## src/rtl/cube_tile_renderer.sv

```systemverilog
// Isometric cube face classifier with a 2-stage pixel pipeline and a
// per-cube top-colour level store advanced by the move/land handshake.
module cube_tile_renderer #(
  parameter int unsigned N_CUBE      = 28,
  parameter int unsigned N_LEVEL     = 3,
  parameter int unsigned XW          = 11,
  parameter int unsigned YW          = 10,
  parameter int unsigned SLOPE_SHIFT = 1,
  parameter int unsigned IW          = $clog2(N_CUBE),
  parameter int unsigned LW          = (N_LEVEL > 2) ? $clog2(N_LEVEL) : 1
) (
  input  logic               clk,
  input  logic               reset,
  input  logic [XW-1:0]      x_cnt,
  input  logic [YW-1:0]      y_cnt,
  input  logic [XW+YW-1:0]   xy_offset,
  input  logic [XW-1:0]      x_length,
  input  logic [XW-1:0]      diag_dx,
  input  logic [N_CUBE-1:0]  hb_top,
  input  logic               move_start,
  input  logic [IW-1:0]      land_idx,
  input  logic [1:0]         cfg_mode,
  input  logic               done_move,
  input  logic               level_clear,
  output logic               top_face,
  output logic               left_face,
  output logic               right_face,
  output logic [LW-1:0]      top_level,
  output logic               all_done,
  output logic               busy
);

  localparam int unsigned SW = XW + YW + 2;
  localparam logic [LW-1:0] TOP_LVL = LW'(N_LEVEL - 1);

  typedef enum logic [1:0] {IDLE, WAIT_LAND, COMMIT} state_t;

  // Geometry in a signed width wide enough that no sum or difference wraps
  logic signed [SW-1:0] xs, ys, x0, y0, ls, dx, dy, mid, far, d, h;
  logic                 in_rise, in_fall;

  assign xs  = signed'(SW'(x_cnt));
  assign ys  = signed'(SW'(y_cnt));
  assign x0  = signed'(SW'(xy_offset[XW+YW-1:YW]));
  assign y0  = signed'(SW'(xy_offset[YW-1:0]));
  assign ls  = signed'(SW'(x_length));
  assign dx  = signed'(SW'(diag_dx));
  assign dy  = dx <<< SLOPE_SHIFT;
  assign mid = y0 + dy;
  assign far = mid + dy;

  assign in_rise = (ys >= y0) && (ys <= mid);
  assign in_fall = (ys > mid) && (ys <= far);
  assign d       = in_rise ? (ys - y0) : (far - ys);
  assign h       = d >>> SLOPE_SHIFT;

  logic [LW-1:0] lvl [N_CUBE];
  logic [LW-1:0] sel_lvl;

  // Level of the lowest-indexed selected cube
  always_comb begin
    sel_lvl = '0;
    for (int i = int'(N_CUBE) - 1; i >= 0; i--) begin
      if (hb_top[i]) sel_lvl = lvl[i];
    end
  end

  logic                 s1_valid, s1_right;
  logic signed [SW-1:0] s1_x, s1_lo, s1_hi_top, s1_hi_side;
  logic [LW-1:0]        s1_lvl;

  // Stage 1: window bounds and level lookup
  always_ff @(posedge clk or negedge reset) begin
    if (!reset) begin
      s1_valid   <= 1'b0;
      s1_right   <= 1'b0;
      s1_x       <= '0;
      s1_lo      <= '0;
      s1_hi_top  <= '0;
      s1_hi_side <= '0;
      s1_lvl     <= '0;
    end else begin
      s1_valid   <= in_rise || in_fall;
      s1_right   <= ys < mid;
      s1_x       <= xs;
      s1_lo      <= x0 - h;
      s1_hi_top  <= x0 + h;
      s1_hi_side <= x0 + ls + h;
      s1_lvl     <= sel_lvl;
    end
  end

  logic top_c, side_c;
  assign top_c  = s1_valid && (s1_x >= s1_lo) && (s1_x <= s1_hi_top);
  assign side_c = s1_valid && !top_c && (s1_x > s1_hi_top) && (s1_x <= s1_hi_side);

  // Stage 2: face compares
  always_ff @(posedge clk or negedge reset) begin
    if (!reset) begin
      top_face   <= 1'b0;
      left_face  <= 1'b0;
      right_face <= 1'b0;
      top_level  <= '0;
    end else begin
      top_face   <= top_c;
      left_face  <= side_c && !s1_right;
      right_face <= side_c && s1_right;
      top_level  <= s1_lvl;
    end
  end

  state_t        state, state_nxt;
  logic          lat_en;
  logic [IW-1:0] lat_idx;
  logic [1:0]    lat_mode;

  always_ff @(posedge clk or negedge reset) begin
    if (!reset) begin
      state    <= IDLE;
      busy     <= 1'b0;
      lat_idx  <= '0;
      lat_mode <= '0;
    end else begin
      state <= state_nxt;
      busy  <= state_nxt != IDLE;
      if (lat_en) begin
        lat_idx  <= land_idx;
        lat_mode <= cfg_mode;
      end
    end
  end

  // Next state; level_clear overrides any handshake activity
  always_comb begin
    state_nxt = state;
    lat_en    = 1'b0;
    case (state)
      IDLE: begin
        if (move_start) begin
          state_nxt = WAIT_LAND;
          lat_en    = 1'b1;
        end
      end
      WAIT_LAND: if (done_move) state_nxt = COMMIT;
      COMMIT:    state_nxt = IDLE;
      default:   state_nxt = IDLE;
    endcase
    if (level_clear) begin
      state_nxt = IDLE;
      lat_en    = 1'b0;
    end
  end

  logic [LW-1:0] cur_lvl, new_lvl;
  logic          commit_c;

  always_comb begin
    cur_lvl = '0;
    for (int i = 0; i < int'(N_CUBE); i++) begin
      if (lat_idx == IW'(i)) cur_lvl = lvl[i];
    end
  end

  always_comb begin
    new_lvl = cur_lvl;
    case (lat_mode)
      2'd1:    new_lvl = (cur_lvl == TOP_LVL) ? '0 : cur_lvl + LW'(1);
      2'd2:    new_lvl = (cur_lvl == TOP_LVL) ? cur_lvl - LW'(1) : cur_lvl + LW'(1);
      default: new_lvl = (cur_lvl == TOP_LVL) ? cur_lvl : cur_lvl + LW'(1);
    endcase
  end

  assign commit_c = (state == COMMIT) && !level_clear;

  // Out-of-range latched indices match no entry, so nothing is written
  always_ff @(posedge clk or negedge reset) begin
    if (!reset) begin
      for (int i = 0; i < int'(N_CUBE); i++) lvl[i] <= '0;
    end else if (level_clear) begin
      for (int i = 0; i < int'(N_CUBE); i++) lvl[i] <= '0;
    end else begin
      for (int i = 0; i < int'(N_CUBE); i++) begin
        if (commit_c && (lat_idx == IW'(i))) lvl[i] <= new_lvl;
      end
    end
  end

  logic all_c;
  always_comb begin
    all_c = 1'b1;
    for (int i = 0; i < int'(N_CUBE); i++) begin
      if (lvl[i] != TOP_LVL) all_c = 1'b0;
    end
  end

  always_ff @(posedge clk or negedge reset) begin
    if (!reset) all_done <= 1'b0;
    else        all_done <= all_c;
  end

endmodule

```

## config.mk

```make
export PLATFORM = asap7
export DESIGN_NAME = cube_tile_renderer
export DESIGN_NICKNAME = d
export VERILOG_FILES = /design/src/rtl/cube_tile_renderer.sv
export SDC_FILE = /design/constraint.sdc
export NUM_CORES = 1
export LEC_CHECK = 0
export ABC_AREA = 1
export BUFFER_PORTS_ARGS = -buffer_cell BUFx4_ASAP7_75t_R
export CAP_MARGIN = 20
export CORE_MARGIN = 2.5
export CORE_UTILIZATION = 49
export CORNER = WC
export CTS_BUF_LIST = BUFx4_ASAP7_75t_R BUFx8_ASAP7_75t_R BUFx16f_ASAP7_75t_R
export CTS_CLUSTER_DIAMETER = 50
export DETAILED_ROUTE_END_ITERATION = 16
export GPL_TIMING_DRIVEN = 0
export PLACE_DENSITY = 0.7
export SLEW_MARGIN = 20
export SYNTH_ARGS = -nofsm -noshare
export SYNTH_HDL_FRONTEND = slang
export SYNTH_SLANG_ARGS = --single-unit
```

## constraint.sdc

```tcl
# times in ps, capacitances in fF
create_clock -name clk -period 1700 [get_ports clk]
set_input_delay 85 -clock clk [delete_from_list [all_inputs] [get_ports clk]]
set_output_delay 85 -clock clk [all_outputs]
set_load 1 [all_outputs]
```

# Word level (Yosys, flattened, before mapping)
# Cells that the tools add are included.
[classes]
n_eq_ne = 60
n_reduce_logical = 73
magnitude_cmp = 9
n_addsub = 10
muxes = 125
[op_table]
columns = ["cell", "n"]
rows = [
  ["2-to-1 mux 2 bit", 90],
  ["== test 5 bit (second input constant)", 12],
  ["nonzero test 2 bit", 29],
  ["2-to-1 mux 56 bit", 1],
  ["inequality test 2 bit (second input constant)", 28],
  ["less-or-equal comparator 12 x 23 -> 1 bit", 2],
  ["== test 5 x 4 -> 1 bit (second input constant)", 8],
  ["logical AND 1 bit", 38],
  ["2-to-1 mux 1 bit", 31],
  ["adder 12 x 22 -> 23 bit", 1],
  ["adder 13 x 22 -> 23 bit", 1],
  ["greater-or-equal comparator 12 x 23 -> 1 bit", 1],
  ["> comparator 12 x 23 -> 1 bit", 1],
  ["2-to-1 mux 23 bit", 1],
  ["subtractor 12 x 22 -> 23 bit", 1],
  ["== test 5 x 3 -> 1 bit (second input constant)", 4],
  ["subtractor 14 x 10 -> 15 bit", 1],
  ["adder 13 x 12 -> 14 bit", 1],
  ["less-or-equal comparator 10 x 14 -> 1 bit", 1],
  ["adder 10 x 12 -> 13 bit", 1],
  ["> comparator 10 x 13 -> 1 bit", 1],
  ["less-or-equal comparator 10 x 13 -> 1 bit", 1],
  ["< comparator 10 x 13 -> 1 bit", 1],
  ["adder 11 x 11 -> 12 bit", 1],
  ["13 further kinds", 20],
]
[totals]
input_bits = 104
wordCells = 321
ff_bits = 156

# Depth between registers and ports, before layout
[logic_depth]
ltp_word = 34
ltp_mapped = 39

# Worst setup path before layout
# Ideal clock, no wire load.
[synth_path]
kind = "input to register"
from = "input xy_offset[1]"
to = "register s1_hi_top[12]"
setup_time_ps = 34.2
t_arrival_ps = 1452.0
path_stages = 38
n_path_buf = 3
path_slack_ps = 213.7
cell_sequence = "BUFx6f NAND2x2 INVx1 FAx1 OA211x2 NOR2x2 AOI211x1 AO21x1 NOR2x1 OA22x2 BUFx2 FAx1 XOR2x2 AND4x1 AND2x2 OA21x2 AND4x1 NAND2x1 (+2 left out) NAND2x2 BUFx6f NAND2x1 NAND3x1 NAND2x1 AND2x2 FAx1 INVx1 MAJx2 AO21x1 NAND2x1 AO21x1 OAI21x1 FAx1 FAx1 MAJx2 AND2x2 XOR2x2"
[synth_between]
elab_chain_len = 5
word_cells_on_any_way = 9
cone_classes = "add/sub (5); order compare (2); mux (1); reduce/logical (1)"
[synth_rtl]
columns = ["item", "line", "text"]
rows = [
  ["from (decl)", "16", "input logic [XW+YW-1:0] xy_offset,"],
  ["adder 10 x 12 -> 13 bit", "49", "assign mid = y0 + dy;"],
  ["adder 13 x 12 -> 14 bit or less-or-equal comparator 10 x 13 -> 1 bit (tied branches)", "50, 52", ""],
  ["subtractor 14 x 10 -> 15 bit or logical AND 1 bit (tied branches)", "54, 52", ""],
  ["2-to-1 mux 23 bit *", "54", "assign d = in_rise ? (ys - y0) : (far - ys);"],
  ["adder 12 x 22 -> 23 bit *", "87", "s1_hi_top <= x0 + h;"],
  ["to (signal assigned)", "87", ""],
  ["to (decl)", "69", "logic signed [SW-1:0] s1_x, s1_lo, s1_hi_top, s1_hi_side;"],
]
# Mark *: on every way between the ends. The rest lies on a longest branch, timed or not.
# A chain may end at the register's enable or synchronous reset.

# Worst setup path in the final report
[layout_path]
from = "input diag_dx[0]"
to = "register s1_hi_top[12]"
[layout_between]
elab_chain_len = 5
word_cells_on_any_way = 7
cone_classes = "add/sub (4); order compare (1); mux (1); reduce/logical (1)"
[layout_rtl]
columns = ["item", "line", "text"]
rows = [
  ["from (decl)", "18", "input logic [XW-1:0] diag_dx,"],
  ["adder 10 x 12 -> 13 bit", "49", ""],
  ["adder 13 x 12 -> 14 bit or less-or-equal comparator 10 x 13 -> 1 bit (tied branches)", "50, 52", ""],
  ["subtractor 14 x 10 -> 15 bit or logical AND 1 bit (tied branches)", "54, 52", ""],
  ["2-to-1 mux 23 bit *", "54", ""],
  ["adder 12 x 22 -> 23 bit *", "87", ""],
]
# Marks and branches as above.

==> run_results.csv <==
group,metric,value,unit
floorplanning,placementRows,64,
floorplanning,start_util,50.4,%
worst_setup_path,worstSetupEndpoint,"s1_hi_top[12]",
worst_setup_path,cp-start-kind,"primary input",
power_and_ir_drop,comb_power_share,50.0,%
layout,seq_area,48.9,sq um
global_route,grt_pass1_wl,5.20,mm
layout,nFillCells,1669,
worst_setup_path,critPathKind,"primary input to register",
clocking,cts_max_level,4,
worst_setup_path,r2r.worst_path.cells,16,
clocking,clockBufferDepth,2,
placement,dp_hpwl,2.72,mm
timing,slew_headroom,30.3,%
timing,rsz0062_at_grt,"no",
floorplanning,dieArea,516,sq um
layout,final_common_cell,"INVx1",
worst_setup_path,reg2reg_to,"lvl[45]",
synthesis,ys_ff_latch,129,
global_route,use_m2,15.1,%
timing,fin_crit,1467,ps
placement,gp_congestion,0.558,
job,drv_cap,0,
synthesis,synth_area_leaders,"DFFASRHQNx1 (32%), NOR2x1 (9.0%), AO21x1 (7.4%)",
timing,layout_setup_ws,233,ps
floorplanning,pin_count,111,
clocking,postCtsSetupBuffers,0,
timing,fmax,0.682,GHz
global_route,m4_usage,2.18,%
synthesis,syn_inst,1236,
floorplanning,dieWidth,22.7,um
synthesis,ys.flop_type,"DFFASRHQNx1",
clocking,path_clk_slew,23,ps
floorplanning,fp.coreArea,305,sq um
global_route,grt.busiest_layer,"M3",
power_and_ir_drop,ir_worst_vdd,1.10,mV
floorplanning,die_y,22.7,um
layout,final_cell_mix,"INVx1 (227), NOR2x1 (159), AO21x1 (131)",
routing,drc,0,
layout,multi_input_area,92.6,sq um
synthesis,yosysTopAreaCellShare,31.8,%
timing,skew,20.3,ps
worst_setup_path,crit_fanout,10,
clocking,post_cts_resized,0,
hold_path,hp-class,"primary input to register",
global_route,overflow,0,
run_status,status,"finished, final reports clean",
worst_setup_path,r2r_start,"lat_idx[3]",
timing,report.final.slew_viol_count,0,
layout,areaGrowthSynthToFinish,22.2,%
routing,drtPass1Iterations,4,
clocking,cts_buffers,17,
synthesis,yosys_warnings,1,
layout,drive_above_1_share,30.0,%
layout,antenna_cells,0,
timing,tightest_slew,223,ps
routing,routed_wl,3.22,mm
synthesis,syn_area,154,sq um
worst_setup_path,cp_slowest_cell,"FAx1",
timing,timing.final.crit_share,86.3,%
synthesis,synth.distinct_cells,42,
global_route,grt_util_m3,17.5,%
worst_setup_path,crit_path_end_kind,"register",
placement,io_buffers,109,
routing,vias,11000,
global_route,grt_start_max_net_pins,59,
worst_setup_path,required,1810,ps
timing,finalHoldViolations,0,
power_and_ir_drop,p_switching,177,uW
power_and_ir_drop,power_frac_seq,28.8,%
routing,wl_per_cell,1.89,um
routing,drt_iter0_markers,164,
power_and_ir_drop,pwr-share-clk,21.2,%
global_route,first_global_vias,10800,
power_and_ir_drop,power_leakage,1.81,uW
clocking,clock_sinks,129,
worst_setup_path,startpoint,"diag_dx[0]",
synthesis,async_flop_share,100,%
synthesis,synth_area_leader_cell,"DFFASRHQNx1",
placement,preCtsSetupSlack,88.1,ps
power_and_ir_drop,p_sw_share,38.4,%
routing,post_drt_via_cell_ratio,6.46,
synthesis,avgSynthCellArea,0.124,sq um
clocking,cts_tree,"done",
timing,finalSetupTns,0,ps
power_and_ir_drop,p_int,282,uW
worst_setup_path,crit_path_max_incr_delay,106,ps
clocking,root_buffer,"BUFx4",
layout,final_nets,1696,
clocking,insertion_delay,166,ps
timing,setup_viol,0,
power_and_ir_drop,power_density,2450,mW/mm^2
global_route,grt_use_total,7.74,%
synthesis,seq_area_frac_synth,31.8,%
worst_setup_path,critPathArrivalTime,1577,ps
worst_setup_path,rrSetupSlack,788,ps
routing,drtAntennaViolNets,0,
[metal layers]
layer / part of all wire, % / up-vias / wire [um]
M7: 0 / - / 0
M6: 0 / 0 / 0
M5: 4.2 / 0 / 136
M4: 7.8 / 83 / 253
M3: 53 / 476 / 1720
M2: 34 / 5965 / 1110
M1: - / 4472 / -
[cell usage after synthesis, types with 4 or more instances]
| cell | instances |
|---|---|
| BUFx2 | 19 |
| DFFASRHQNx1 | 129 |
| OA211x2 | 13 |
| AND4x1 | 13 |
| XOR2x2 | 62 |
| OA21x2 | 28 |
| OR3x1 | 8 |
| NAND2x1 | 63 |
| AND2x2 | 68 |
| OAI21x1 | 29 |
| AND5x1 | 10 |
| AO221x1 | 10 |
| MAJx2 | 22 |
| NOR2x1 | 159 |
| OR2x2 | 7 |
| AND3x1 | 52 |
| FAx1 | 30 |
| AOI21x1 | 68 |
| AO21x1 | 131 |
| NAND2x2 | 4 |
| XNOR2x2 | 21 |
| OR4x1 | 6 |
| AO32x1 | 13 |
| INVx1 | 227 |
| INVx2 | 5 |
| AO22x1 | 5 |
[worst min path at each step]
| stage | cells after the start | to | slack, ps | from |
|---|---|---|---|---|
| floorplan | 0 | all_done | 57 | reset |
| global placement | 1 | top_level[1] | 68 | s1_lvl[1] |
| detailed placement | 1 | top_level[1] | 68 | s1_lvl[1] |
| CTS | 4 | s1_lvl[0] | 0.4 | hb_top[2] |
| global route | 4 | s1_lo[7] | 2 | xy_offset[16] |
| finish | 4 | s1_lo[7] | 4 | xy_offset[16] |
[per-stage QoR]
| stage | hold slack (ps) | utilization (%) | area, sq um | instances | power, uW |
|---|---|---|---|---|---|
| global placement | 68.5 | 57.1 | 174 | 1601 | 359 |
| detailed placement | 68.5 | 57.4 | 175 | 1603 | 362 |
| global route | 2.41 | 61.6 | 188 | 1703 | 479 |
| finish | 4.27 | 61.6 | 188 | 1703 | 461 |
| floorplan | 56.8 | - | 159 | 1364 | 326 |
| CTS | 0.389 | 61.6 | 188 | 1702 | 462 |
[cell type report]
type / instances / area share (%)
timing repair buffer: 179 / 8.99
multi-input combinational: 851 / 49.3
clock inverter: 14 / 1.35
inverter: 232 / 5.43
sequential: 129 / 26.0
clock buffer: 18 / 2.88
tie: 129 / 3.00
tap: 128 / 1.98
buffer: 23 / 1.11
[flip-flops by register name, indices dropped and copies added, names as in the netlist, 2 cells and up]
signal	cells
top_level	2
lat_mode	2
s1_hi_top	14
s1_lvl	2
s1_x	11
state	2
lat_idx	5
s1_lo	13
lvl	56
s1_hi_side	15
[critical path, delay by kind of cell]
| kind | cells | cell delay [ps] |
|---|---|---|
| fa+ha+maj | 7 | 392 |
| xor+xnor | 2 | 122 |
| buf+inv | 5 | 173 |
| simple gates | 15 | 464 |
| compound gates | 9 | 332 |
[power by group through the flow]
stage	Combinational, uW	Clock (uW)	Sequential (uW)
final	230	97.6	133
after global routing	243	101	135
after CTS	231	98.2	133
after detailed placement	228	0	134
after global placement	225	0	134
after floorplan	197	0	129
[logic make-up after synthesis]
kind of cell / Yosys count / synth area share (%)
other: 1 / 0.0284
and+or+nand+nor: 402 / 23.8
xor gates and xnor gates: 87 / 9.11
buffers and inverters: 255 / 8.00
adders and majority gates: 52 / 5.86
DFF: 129 / 31.8
AOI/OAI and AO/OA: 310 / 21.4
[repair_timing]
action,CTS,global route
hold buffers,67,1
hold endpoints to repair,131,1
setup endpoints to repair,0,0
(Power assumes the default switching activity.)
